**src/rtl/logic_defs.vh**
```
// Shared state encodings and serial line levels for the PISO transmitter.
`ifndef LOGIC_DEFS_VH
`define LOGIC_DEFS_VH

localparam logic [2:0] S_IDLE   = 3'd0;
localparam logic [2:0] S_START  = 3'd1;
localparam logic [2:0] S_DATA   = 3'd2;
localparam logic [2:0] S_PARITY = 3'd3;
localparam logic [2:0] S_STOP   = 3'd4;

localparam logic LINE_IDLE = 1'b1;
localparam logic START_BIT = 1'b0;
localparam logic STOP_BIT  = 1'b1;

`endif

```
**src/rtl/piso_serial_tx_pkg.sv**
```systemverilog
// Package for piso_serial_tx: pulls the shared state/line-level definitions
// into one importable scope.
package piso_serial_tx_pkg;
  `include "logic_defs.vh"
endpackage

```
**src/rtl/piso_serial_tx_bit_tick.sv**
```systemverilog
// bit_tick_gen: bit-period timer; tick marks the last cycle of a bit period,
// pre_tick the cycle before it (never asserted when a bit is one cycle long).
module bit_tick_gen #(
  parameter int CLKS_PER_BIT = 4
) (
  input  logic clk,
  input  logic rst,
  input  logic clr,
  output logic tick,
  output logic pre_tick
);
  localparam int CW = (CLKS_PER_BIT > 1) ? $clog2(CLKS_PER_BIT) : 1;

  logic [CW-1:0] cnt;

  assign tick = !clr && (cnt == CW'(CLKS_PER_BIT - 1));

  generate
    if (CLKS_PER_BIT > 1) begin : g_pre
      assign pre_tick = !clr && (cnt == CW'(CLKS_PER_BIT - 2));
    end else begin : g_no_pre
      assign pre_tick = 1'b0;
    end
  endgenerate

  always_ff @(posedge clk or posedge rst) begin
    if (rst) begin
      cnt <= '0;
    end else if (clr || tick) begin
      cnt <= '0;
    end else begin
      cnt <= cnt + 1'b1;
    end
  end
endmodule

```
**src/rtl/piso_serial_tx.sv**
```systemverilog
// Framed parallel-in/serial-out transmitter: start(0), data LSB first, stop(1).
// Optional even-parity bit before stop when PISO_PARITY_EN is defined.
module piso_serial_tx
  import piso_serial_tx_pkg::*;
#(
  parameter int DATA_W       = 8,
  parameter int CLKS_PER_BIT = 4
) (
  input  logic              clk,
  input  logic              rst,
  input  logic              tx_valid,
  input  logic [DATA_W-1:0] tx_data,
  output logic              tx_ready,
  output logic              tx_out,
  output logic              busy,
  output logic              done
);
  localparam int   BCW     = $clog2(DATA_W) + 1;
  localparam logic ONE_CLK = (CLKS_PER_BIT == 1);

  logic [2:0]        state;
  logic [DATA_W-1:0] shreg;
  logic [DATA_W-1:0] shreg_shift;
  logic [BCW-1:0]    bit_cnt;
  logic              tick;
  logic              pre_tick;
  logic              last_bit;
`ifdef PISO_PARITY_EN
  logic              parity;
`endif

  assign shreg_shift = shreg >> 1;
  assign last_bit    = (bit_cnt == BCW'(DATA_W - 1));

  bit_tick_gen #(
    .CLKS_PER_BIT(CLKS_PER_BIT)
  ) u_tick (
    .clk     (clk),
    .rst     (rst),
    .clr     (state == S_IDLE),
    .tick    (tick),
    .pre_tick(pre_tick)
  );

  // tx_out is loaded with the level of the *next* cycle so the pin comes
  // straight from a flop; done likewise looks one cycle ahead.
  always_ff @(posedge clk or posedge rst) begin
    if (rst) begin
      state    <= S_IDLE;
      shreg    <= '0;
      bit_cnt  <= '0;
      tx_out   <= LINE_IDLE;
      tx_ready <= 1'b1;
      busy     <= 1'b0;
      done     <= 1'b0;
`ifdef PISO_PARITY_EN
      parity   <= 1'b0;
`endif
    end else begin
      done <= 1'b0;
      case (state)
        S_IDLE: begin
          if (tx_valid && tx_ready) begin
            state    <= S_START;
            shreg    <= tx_data;
            bit_cnt  <= '0;
            tx_out   <= START_BIT;
            tx_ready <= 1'b0;
            busy     <= 1'b1;
`ifdef PISO_PARITY_EN
            parity   <= ^tx_data;
`endif
          end
        end
        S_START: begin
          if (tick) begin
            state  <= S_DATA;
            tx_out <= shreg[0];
          end
        end
        S_DATA: begin
          if (tick) begin
            shreg <= shreg_shift;
            if (last_bit) begin
              bit_cnt <= '0;
`ifdef PISO_PARITY_EN
              state   <= S_PARITY;
              tx_out  <= parity;
`else
              state   <= S_STOP;
              tx_out  <= STOP_BIT;
              done    <= ONE_CLK;
`endif
            end else begin
              bit_cnt <= bit_cnt + 1'b1;
              tx_out  <= shreg_shift[0];
            end
          end
        end
`ifdef PISO_PARITY_EN
        S_PARITY: begin
          if (tick) begin
            state  <= S_STOP;
            tx_out <= STOP_BIT;
            done   <= ONE_CLK;
          end
        end
`endif
        S_STOP: begin
          if (tick) begin
            state    <= S_IDLE;
            tx_out   <= LINE_IDLE;
            tx_ready <= 1'b1;
            busy     <= 1'b0;
          end else begin
            done <= pre_tick;
          end
        end
        default: begin
          state    <= S_IDLE;
          tx_out   <= LINE_IDLE;
          tx_ready <= 1'b1;
          busy     <= 1'b0;
        end
      endcase
    end
  end
endmodule

```
**config.mk**
```make
export PLATFORM = asap7
export DESIGN_NAME = piso_serial_tx
export DESIGN_NICKNAME = d
export VERILOG_FILES = /design/src/rtl/piso_serial_tx_pkg.sv /design/src/rtl/piso_serial_tx_bit_tick.sv /design/src/rtl/piso_serial_tx.sv
export VERILOG_INCLUDE_DIRS = /design/src /design/src/rtl
export SDC_FILE = /design/constraint.sdc
export NUM_CORES = 1
export LEC_CHECK = 0
export ABC_AREA = 1
export BUFFER_PORTS_ARGS = -buffer_cell BUFx2_ASAP7_75t_R
export CORE_ASPECT_RATIO = 1.5
export CORE_MARGIN = 1.2
export CORE_UTILIZATION = 50
export CORNER = TC
export CTS_CLUSTER_DIAMETER = 40
export DETAILED_ROUTE_END_ITERATION = 6
export GPL_TIMING_DRIVEN = 0
export PLACE_DENSITY_LB_ADDON = 0.08
export RECOVER_POWER = 25
export REMOVE_ABC_BUFFERS = 1
export SLEW_MARGIN = 10
export SYNTH_ARGS = -nofsm -noshare
export SYNTH_HDL_FRONTEND = slang
export SYNTH_SLANG_ARGS = --single-unit
```
**constraint.sdc**
```tcl
# times in ps, capacitances in fF
create_clock -name clk -period 270 [get_ports clk]
set_clock_uncertainty 20 [all_clocks]
set_input_delay 27 -clock clk [delete_from_list [all_inputs] [get_ports clk]]
set_output_delay 27 -clock clk [all_outputs]
set_load 1 [all_outputs]
```
==> impl_results.md, run 1 <==
- Status: complete, but fails checks
- Failing checks: hold timing
- Initial detailed-routing violation count: 26
- Drt pass-1 iters: 3
- Largest stage delay, worst path: 76 ps
- Slew HR: 0.417
- WP data required: 281 ps
- Antenna diodes: 0
- Root Buffer: BUFx2
- Peak supply drop: 0.00806 V
- Starting Density: 0.529
- Pin count of the biggest net entering global routing: 22
- Die Width: 7.28 um
- RR Startpoint: state[0]$_DFFE_PP0P_
- Grt ovf: 0
- P per Cell Area: 24500 nW/um^2
- Flop-to-flop setup slack: 7 ps
- CP Buf/Inv Count: 2
- Crit path max-delay family: simple AND/OR/NAND/NOR gates
- Port Buffers: 14
- H-tree lvl count: 1
- DR vias/cell: 5.31
- Routability congestion estimate: 0.471
- Worst min-delay path class: in -> async
- Die height: 9.72 um
- Maximum root-to-sink buffer count: 2
- DR DRC count: 0
- Via Count: 1279
- Worst-skew pair later-pin latency: 47 ps
- Largest family of logic cells by synthesized area: compound AO/OA/AOI/OAI gates
- F_max: 3.80 GHz
- CP endpoint: shreg[1]$_DFFE_PP0P_
- Mapped Cells: 129
- Cell breakdown of the critical path: NAND2x2 -> NOR2x2 -> NAND2x2 -> INVx3 -> NOR2x2 -> BUFx6f -> NOR2x2 -> AOI21x1
- Syn. warnings: 1
- Clock Pin Slew Worst Setup and Hold Paths: 36 ps
- I/O pin count: 15
- Core box area: 33.7 sq um
- Slowest cell on the critical path: DFFASRHQNx1
- CTS Sinks: 21
- Final min period: 263 ps
- Final Slew Violations: 0
- Slew at the pin closest to its max-slew limit: 186 ps
- Final Cycle Share: 0.974
- Avg Inst Size Synth: 0.138 sq um
- GRT Util Overall: 0.0597
- Post-synthesis sequential area ratio: 0.446
- Final Hold Fails: 5
- Nets: 201
- Leak: 15.5 nW
- First-pass GRT wire length: 550 um
- Fin util: 0.696
- Setup violations, final: 0
- Reg2reg path depth: 8
- Die area: 70.7 sq um
- Crit path DAT: 274 ps
- Crit Path Category: reg -> reg
- Synthesis-to-finish area growth: 31.5%
- Vias in the first global route: 1290
- R2R Path End: shreg[1]$_DFFE_PP0P_
- Synth Register Bits: 21
- WHS: -2.26 ps
- Complex-gate fraction of the synthesized area: 0.248
- Adder-cell area share of the yosys netlist: 0
- HPWL Detailed: 225 um
- Drt total wl: 315 um
- Final setup margin: 6.97 ps
- XOR/XNOR Fraction of Synth Area: 0
- Row count: 26
- Distinct cell type count after synthesis: 23
- Crit path depth: 8
- Final ANT Viol Nets: 0
- Post-synthesis simple-gate area fraction: 0.235
- CP max FO: 6
- Crit. Startpoint: state[0]$_DFFE_PP0P_
- Fillers: 200
- CTS Buf Count: 3
- Layout cell share with drive strength beyond 1: 0.370
- Wirelength per Cell: 1.31 um
- Mapped cell area: 17.8 sq um
- Pre-CTS setup slack: -42.0 ps
- Number of max-cap violations: 0
- Critical path startpoint category: register
- TritonCTS clock tree: done
- CP most frequent cell: NOR2x2
- Worst setup EP type: register
- RSZ-0062 raised after global routing: true
## cell type report
class	instances	area, sq um	share of cell area
inverters	21	0.991	0.0422
tie cells	21	0.919	0.0391
well taps	52	1.52	0.0646
repair buffers	38	3.06	0.130
multi-input cells	84	8.73	0.372
clock buffers	4	0.292	0.0124
flip-flops and latches	21	7.96	0.339
## stage by stage
step | cell area (sq um) | total power (W) | TNS [ps] | instances | hold WS (ps)
3_3_place_gp | 21.0 | 0.000467 | -292 | 213 | 36.3
2_1_floorplan | 18.5 | 0.000436 | -55.2 | 147 | 23.3
3_5_place_dp | 21.0 | 0.000473 | -340 | 213 | 36.8
4_1_cts | 22.7 | 0.000548 | 0 | 233 | 1.10
5_1_grt | 23.5 | 0.000602 | -3.58 | 241 | 2.67
6_report | 23.5 | 0.000575 | 0 | 241 | -2.26
## worst min-delay path by stage
stage	startpoint	end	depth (start not counted)
3_5_place_dp	shreg[7]$_DFFE_PP0P_	shreg[7]$_DFFE_PP0P_	1
4_1_cts	rst	bit_cnt[0]$_DFFE_PP0P_	2
3_3_place_gp	shreg[7]$_DFFE_PP0P_	shreg[7]$_DFFE_PP0P_	1
2_1_floorplan	tx_data[7]	shreg[7]$_DFFE_PP0P_	3
5_1_grt	rst	shreg[1]$_DFFE_PP0P_	2
6_report	rst	bit_cnt[0]$_DFFE_PP0P_	2
## layout by cell type (no fill, tap or decap)
cell type,synthesis,layout
NOR2x2,3,4
INVx1,17,17
OA211x2,1,1
TIEHIx1,1,21
AOI22x1,1,1
INVx3,1,1
NOR2x1,13,12
OR4x1,1,1
AOI21x1,13,13
AND3x1,2,2
NAND2x1,12,11
BUFx6f,1,1
AO21x1,9,9
AND2x2,6,6
NAND2x2,3,4
NOR3x1,1,1
INVx2,3,3
DFFASRHQNx1,21,21
AO21x2,1,1
OA21x2,8,8
OR3x1,2,2
BUFx2,0,26
OAI21x1,8,8
BUFx3,1,15
## logic make-up (layout without fill, tap and decap cells)
family                 count (synthesis)  count (layout)
AO/OA/AOI/OAI                         41              41
buffers and inverters                 23              63
flip-flops                            21              21
other                                  1              21
AND/OR/NAND/NOR                       43              43
## state kept, by name, summed over array words and instances (netlist names)
signal      count
shreg           8
done            1
busy            1
tx_ready        1
tx_out          1
u_tick.cnt      2
state           3
bit_cnt         4
## power by group
group          switching, W  total [W]  internal, W
combinational      0.000206   0.000373     0.000167
clock             0.0000272  0.0000423    0.0000152
sequential        0.0000235   0.000160     0.000136
## per-layer routing
metal,track usage,vias up,wire (um)
M3,0.137,42,178
M2,0.111,714,105
M7,0,-,0
M4,0.0134,12,16
M1,-,511,-
M5,0.0235,0,14
M6,0,0,0
## cells in the mapped netlist
library cell | count | area (sq um)
AND2x2 | 6 | 0.525
AND3x1 | 2 | 0.175
AO21x1 | 9 | 0.787
AO21x2 | 1 | 0.102
AOI21x1 | 13 | 1.52
AOI22x1 | 1 | 0.146
BUFx3 | 1 | 0.0875
BUFx6f | 1 | 0.146
DFFASRHQNx1 | 21 | 7.96
INVx1 | 17 | 0.744
INVx2 | 3 | 0.175
INVx3 | 1 | 0.0729
NAND2x1 | 12 | 1.05
NAND2x2 | 3 | 0.437
NOR2x1 | 13 | 1.14
NOR2x2 | 3 | 0.437
NOR3x1 | 1 | 0.160
OA211x2 | 1 | 0.117
OA21x2 | 8 | 0.816
OAI21x1 | 8 | 0.933
OR3x1 | 2 | 0.175
OR4x1 | 1 | 0.102
TIEHIx1 | 1 | 0.0437
## what timing repair did
item                                   CTS  global route
setup endpoints to repair               14             5
endpoints found under the hold margin    8             0
resized for setup                        1             1
pin swaps                                2             4
cloned                                   0             0
hold buffers                             8             0
setup buffers                            8             8
No activity file was read; power rests on OpenSTA's default activity.
==> run 2, diff against run 1 <==
--- a/config.mk
+++ b/config.mk
@@ -8,6 +8,7 @@
 export LEC_CHECK = 0
 export ABC_AREA = 1
 export BUFFER_PORTS_ARGS = -buffer_cell BUFx2_ASAP7_75t_R
+export CAP_MARGIN = 20
 export CORE_ASPECT_RATIO = 1.5
 export CORE_MARGIN = 1.2
 export CORE_UTILIZATION = 50
@@ -18,6 +19,7 @@
 export PLACE_DENSITY_LB_ADDON = 0.08
 export RECOVER_POWER = 25
 export REMOVE_ABC_BUFFERS = 1
+export SETUP_SLACK_MARGIN = 30.0
 export SLEW_MARGIN = 10
 export SYNTH_ARGS = -nofsm -noshare
 export SYNTH_HDL_FRONTEND = slang
==> run 2 against run 1 <==
  * The run still ends with hold timing unresolved
  * Critical path depth is 1 lower
  * Combinational power is 20% higher
  * Die area stayed put
  * Final area is 9.0% higher
  * Sequential share of layout area is 2.8 points lower
  * First-iteration DRC count is 38% lower
  * Highest routed layer unchanged
  * Count of clock-buffer cells in the layout stayed put
==> impl_results.md, run 2 (synthesis results as in run 1) <==
- Final Hold Fails: 4 (-1)
- Synthesis-to-finish area growth: 43.4%
- CTS Sinks: 21 (unchanged)
- Setup violations, final: 0 (unchanged)
- Crit path DAT: 264 ps (-9 ps)
- CP max FO: 7 (+1)
- DR DRC count: 0 (unchanged)
- Peak supply drop: 0.00930 V (+15%)
- I/O pin count: 15 (unchanged)
- Drt pass-1 iters: 2 (-1)
- Tot Pwr: 0.000650 W (+13%)
- CP Buf/Inv Count: 2 (unchanged)
- Flop-to-flop setup slack: 16 ps (+9 ps)
- Layout cell share with drive strength beyond 1: 0.453 (+0.0824)
- Initial detailed-routing violation count: 16 (-38%)
- Largest stage delay, worst path: 75 ps (about the same)
- Worst-skew pair later-pin latency: 47 ps (about the same)
- GRT Util Overall: 0.0637 (+0.00407)
- Grt ovf: 0 (unchanged)
- Worst min-delay path class: in -> async
- First-pass GRT wire length: 579 um (+5.3%)
- Failing checks: hold timing
- Crit path depth: 7 (-1)
- Biggest register: shreg
- DR vias/cell: 5.29 (-0.35%)
- Cell breakdown of the critical path: NAND2x2 -> BUFx6f -> NOR2x2 -> BUFx6f -> NOR2x1 -> AO21x1 -> AOI21x1
- Starting Density: 0.529 (unchanged)
- RR Startpoint: state[0]$_DFFE_PP0P_
- Most common cell after layout, fill and taps aside: BUFx2
- Routability congestion estimate: 0.471 (unchanged)
- Drt total wl: 347 um (+10%)
- Final Cycle Share: 0.940 (-0.0340)
- Placed cells: 213 (unchanged)
- Fin cells: 253 (+5.0%)
- Wirelength per Cell: 1.37 um (+4.9%)
- Final ANT Viol Nets: 0 (unchanged)
- Slew at the pin closest to its max-slew limit: 187 ps (+0.910 ps)
- Largest registers: shreg: 8 flops, bit_cnt: 4 flops, state: 3 flops
- Clock Pin Slew Worst Setup and Hold Paths: 35 ps (about the same)
- Die Width: 7.28 um (unchanged)
- WP data required: 281 ps (about the same)
- Slowest cell on the critical path: DFFASRHQNx1
- Nets: 213 (+6.0%)
- Crit path max-delay family: flip-flops
- Pin count of the biggest net entering global routing: 22 (unchanged)
- RSZ-0062 raised after global routing: true
- Crit. Startpoint: state[0]$_DFFE_PP0P_
- CP most frequent cell: BUFx6f
- Die height: 9.72 um (unchanged)
- Reg2reg path depth: 7 (-1)
- Number of max-cap violations: 0 (unchanged)
- Core box area: 33.7 sq um (unchanged)
- Die area: 70.7 sq um (unchanged)
- CTS Buf Count: 3 (unchanged)
- Worst setup EP type: register
- Root Buffer: BUFx2
- Most frequent cells in the layout: BUFx2, DFFASRHQNx1, TIEHIx1, BUFx3, INVx1
- Port Buffers: 14 (unchanged)
- Slew HR: 0.415 (-0.00284)
- CP endpoint: shreg[3]$_DFFE_PP0P_
- Maximum root-to-sink buffer count: 2 (unchanged)
- Final Slew Violations: 0 (unchanged)
- Critical path startpoint category: register
- Antenna diodes: 0 (unchanged)
- WHS: -0.663 ps (+1.59 ps)
- R2R Path End: shreg[3]$_DFFE_PP0P_
- TritonCTS clock tree: done
- Row count: 26 (unchanged)
- HPWL Detailed: 225 um (unchanged)
- Vias in the first global route: 1365 (+5.8%)
- F_max: 3.94 GHz (+3.6%)
- Leak: 18.9 nW (+22%)
- Final min period: 254 ps (-9.17 ps)
- Status: complete, but fails checks
- Crit Path Category: reg -> reg
- Via Count: 1338 (+4.6%)
- Setup_tns: 0 ps (unchanged)
- P per Cell Area: 25400 nW/um^2 (+3.6%)
- H-tree lvl count: 1 (unchanged)
- Max FFs per register: 8 (unchanged)
## run 2: changes by cell type in the layout (fill, tap and decap cells not counted), moves of 3 or more
cell     before  now
BUFx6f        1    8
BUFx3        15   20
NAND2x1      11    7
NAND2x2       4    8
NOR2x1       12    8
NOR2x2        4    8
AND2x2        6    3
AND2x4        0    3
## run 2: metal layers
layer  vias to the layer above  wire [um]  global-route usage
M7                           -          0                   0
M6                           0          0                   0
M5                           0         14              0.0270
M4                          12         21              0.0122
M3                          64        202               0.144
M2                         727        109               0.122
M1                         535          -                   -
## run 2: how the worst min path moves through the flow
stage | startpoint | cells past startpoint | slack, ps | endpoint
after floorplan | tx_data[7] | 3 | 23 | shreg[7]$_DFFE_PP0P_
after global placement | shreg[7]$_DFFE_PP0P_ | 1 | 36 | shreg[7]$_DFFE_PP0P_
after detailed placement | shreg[7]$_DFFE_PP0P_ | 1 | 37 | shreg[7]$_DFFE_PP0P_
after CTS | rst | 2 | 1 | bit_cnt[0]$_DFFE_PP0P_
after global routing | rst | 2 | 3 | shreg[1]$_DFFE_PP0P_
final | rst | 2 | -0.7 | bit_cnt[0]$_DFFE_PP0P_
## run 2: cell type report
cell class / count / area (sq um)
Clock buffer: 4 / 0.292
Fill cell: 179 / 8.15
Inverter: 21 / 1.01
Multi-Input combinational cell: 84 / 9.37
Sequential cell: 21 / 7.96
Tap cell: 52 / 1.52
Tie cell: 21 / 0.919
Timing Repair Buffer: 50 / 4.52
## run 2: what timing repair did
action,in CTS,in global routing
endpoints found under the setup margin,18,18
hold buffers,8,0
endpoints found under the hold margin,8,0
resized for setup,13,7
setup buffers,25,3
pin swaps,16,8
## run 2: through the flow
step	util	area [sq um]	setup WS [ps]
after floorplan	-	18.5	-18.1
after global placement	0.623	21.0	-38.3
after detailed placement	0.623	21.0	-42.0
after CTS	0.738	24.9	18.0
after global routing	0.758	25.6	8.85
final	0.758	25.6	16.1
## run 2: worst reg2reg max path, stage by stage (launching register included)
cell and delay [ps]:
DFFASRHQNx1 75, NAND2x2 20, BUFx6f 23, NOR2x2 23
BUFx6f 28, NOR2x1 12, AO21x1 24, AOI21x1 13
## run 2: power breakdown
part,switching (W),internal [W],leakage [nW]
logic,0.000232,0.000216,15.0
clock network,0.0000271,0.0000152,0.273
registers,0.0000238,0.000136,3.60
==> run 3, diff against run 2 <==
--- a/config.mk
+++ b/config.mk
@@ -16,9 +16,8 @@
 export CTS_CLUSTER_DIAMETER = 40
 export DETAILED_ROUTE_END_ITERATION = 6
 export GPL_TIMING_DRIVEN = 0
-export PLACE_DENSITY_LB_ADDON = 0.08
+export PLACE_DENSITY = 0.78
 export RECOVER_POWER = 25
-export REMOVE_ABC_BUFFERS = 1
 export SETUP_SLACK_MARGIN = 30.0
 export SLEW_MARGIN = 10
 export SYNTH_ARGS = -nofsm -noshare
==> run 3 against run 2 <==
  * The run now ends clean
  * Worst setup slack gained 0.71 ps
  * Final area down 2.1%
  * Cell count decreased by 1.2%
  * Critical endpoint is now shreg[1]$_DFFE_PP0P_
  * Largest cell class unchanged
  * Highest routed layer unchanged
==> impl_results.md, run 3 (synthesis results as in run 1) <==
- Slew HR: 0.434 (+0.0194)
- TritonCTS clock tree: done
- Critical path startpoint category: register
- Final Slew Violations: 0 (unchanged)
- Initial detailed-routing violation count: 5 (-11)
- DR DRC count: 0 (unchanged)
- Root Buffer: BUFx2
- Setup_tns: 0 ps (unchanged)
- WL M4: 26 um (+24%)
- Worst min-delay path class: in -> reg
- CTS Buf Count: 3 (unchanged)
- Via Count: 1348 (+0.75%)
- Wl on M2: 110 um (+0.92%)
- Drt pass-1 iters: 2 (unchanged)
- Fin cells: 250 (-1.2%)
- Starting Density: 0.529 (unchanged)
- Final Cycle Share: 0.938 (-0.00262)
- GRT Util Overall: 0.0624 (-0.00132)
- Cell breakdown of the critical path: NAND2x2 -> BUFx6f -> AO21x2 -> NOR2x2 -> BUFx6f -> NOR2x2 -> AOI21x1
- Routability congestion estimate: 0.474 (+0.68%)
- CTS Sinks: 21 (unchanged)
- Max FFs per register: 8 (unchanged)
- Pin count of the biggest net entering global routing: 22 (unchanged)
- DR vias/cell: 5.39 (+2.0%)
- First-pass GRT wire length: 576 um (-0.52%)
- WHS: 2.14 ps (+2.80 ps)
- Most frequent cells in the layout: BUFx2, DFFASRHQNx1, TIEHIx1, BUFx3
- H-tree lvl count: 1 (unchanged)
- Reg area: 7.96 sq um (unchanged)
- Fillers: 168 (-6.1%)
- Crit path DAT: 265 ps (about the same)
- Peak supply drop: 0.00826 V (-11%)
- Final min period: 253 ps (-0.708 ps)
- Placed cells: 215 (+0.94%)
- I/O pin count: 15 (unchanged)
- Setup violations, final: 0 (unchanged)
- Final Hold Fails: 0 (-4)
- Largest registers: shreg: 8 flops, bit_cnt: 4 flops, state: 3 flops
- Most common cell after layout, fill and taps aside: BUFx2
- Wirelength per Cell: 1.36 um (-0.84%)
- Status: finished clean
- Maximum root-to-sink buffer count: 2 (unchanged)
- Die Width: 7.28 um (unchanged)
- Multi-input logic area: 9.14 sq um (-2.5%)
- Final ANT Viol Nets: 0 (unchanged)
- F_max: 3.95 GHz (+0.28%)
- CP max FO: 5 (-2)
- Grt ovf: 0 (unchanged)
- Port Buffers: 14 (unchanged)
- Antenna diodes: 0 (unchanged)
- P per Cell Area: 25600 nW/um^2 (+0.80%)
- Core box area: 33.7 sq um (unchanged)
- Nets: 210 (-1.4%)
- Slew at the pin closest to its max-slew limit: 181 ps (-6.21 ps)
- Drt total wl: 340 um (-2.0%)
- Worst setup EP type: register
- Row count: 26 (unchanged)
- Crit Path Category: reg -> reg
- WP data required: 282 ps (about the same)
- Vias in the first global route: 1379 (+1.0%)
- Biggest register: shreg
- M3 Routed Length: 190 um (-5.9%)
- Fin util: 0.742 (-0.0160)
- Largest stage delay, worst path: 76 ps (about the same)
- Synthesis-to-finish area growth: 40.4%
- Clock Pin Slew Worst Setup and Hold Paths: 38 ps (+3 ps)
- Worst-skew pair later-pin latency: 48 ps (about the same)
- Leak: 17.8 nW (-5.6%)
- Die height: 9.72 um (unchanged)
- Number of max-cap violations: 0 (unchanged)
- Die area: 70.7 sq um (unchanged)
- RSZ-0062 raised after global routing: true
- Layout cell share with drive strength beyond 1: 0.444 (-0.00829)
- Slowest cell on the critical path: DFFASRHQNx1
- HPWL Detailed: 234 um (+3.9%)
==> run 3: per-stage QoR <==
step | setup WS [ps] | power (W) | instance area [sq um]
after floorplan | 3.67 | 0.000447 | 18.7
after global placement | -10.7 | 0.000479 | 21.3
after detailed placement | -17.1 | 0.000486 | 21.3
after CTS | 19.9 | 0.000622 | 24.6
after global routing | 10.2 | 0.000667 | 25.0
final | 16.8 | 0.000641 | 25.0
==> run 3: routing by layer <==
| layer | global-route usage | share of wire | up-vias |
|---|---|---|---|
| M5 | 0.0241 | 0.035 | 0 |
| M3 | 0.138 | 0.56 | 74 |
| M1 | - | - | 529 |
| M4 | 0.0140 | 0.076 | 13 |
| M2 | 0.124 | 0.32 | 732 |
| M7 | 0 | 0 | - |
| M6 | 0 | 0 | 0 |
==> run 3: worst paths after layout <==
| path | startpoint | end | slack (ps) | depth (start not counted) |
|---|---|---|---|---|
| setup / recovery | state[0]$_DFFE_PP0P_ | shreg[1]$_DFFE_PP0P_ | 17 | 7 |
| hold / removal | tx_data[7] | shreg[7]$_DFFE_PP0P_ | 2 | 5 |
| setup reg to reg | state[0]$_DFFE_PP0P_ | shreg[1]$_DFFE_PP0P_ | 17 | 7 |
| hold reg to reg | shreg[7]$_DFFE_PP0P_ | shreg[7]$_DFFE_PP0P_ | 36 | 1 |
| max in group asynchronous | rst | tx_ready$_DFFE_PP1P_ | 140 | 3 |
| min in group asynchronous | rst | bit_cnt[2]$_DFFE_PP0P_ | 15 | 3 |
==> run 3: cell type report <==
cell class                 count  share of cell area
multi-input combinational     84               0.365
sequential                    21               0.318
timing repair buffer          45               0.148
tap                           52              0.0605
inverter                      21              0.0431
tie                           21              0.0367
clock buffer                   4              0.0169
buffer                         2              0.0116
==> run 3: repair_timing <==
action / in CTS / in global routing
endpoints found under the hold margin: 26 / 0
setup buffers: 18 / 2
gates resized for setup: 16 / 5
hold buffers: 9 / 0
setup endpoints to repair: 18 / 18
pin swaps: 16 / 17
cloned: 1 / 1
==> run 3: power by group <==
group          switching [W]  internal (W)
Sequential         0.0000243      0.000136
Combinational       0.000226      0.000199
Clock              0.0000289     0.0000270
Total               0.000279      0.000362
==> run 3: worst max-delay path, delay by kind of cell (launching register included) <==
family	cells	cell delay (ps)
AO/OA/AOI/OAI	2	43
buffers and inverters	2	47
flip-flops	1	76
AND/OR/NAND/NOR	3	48
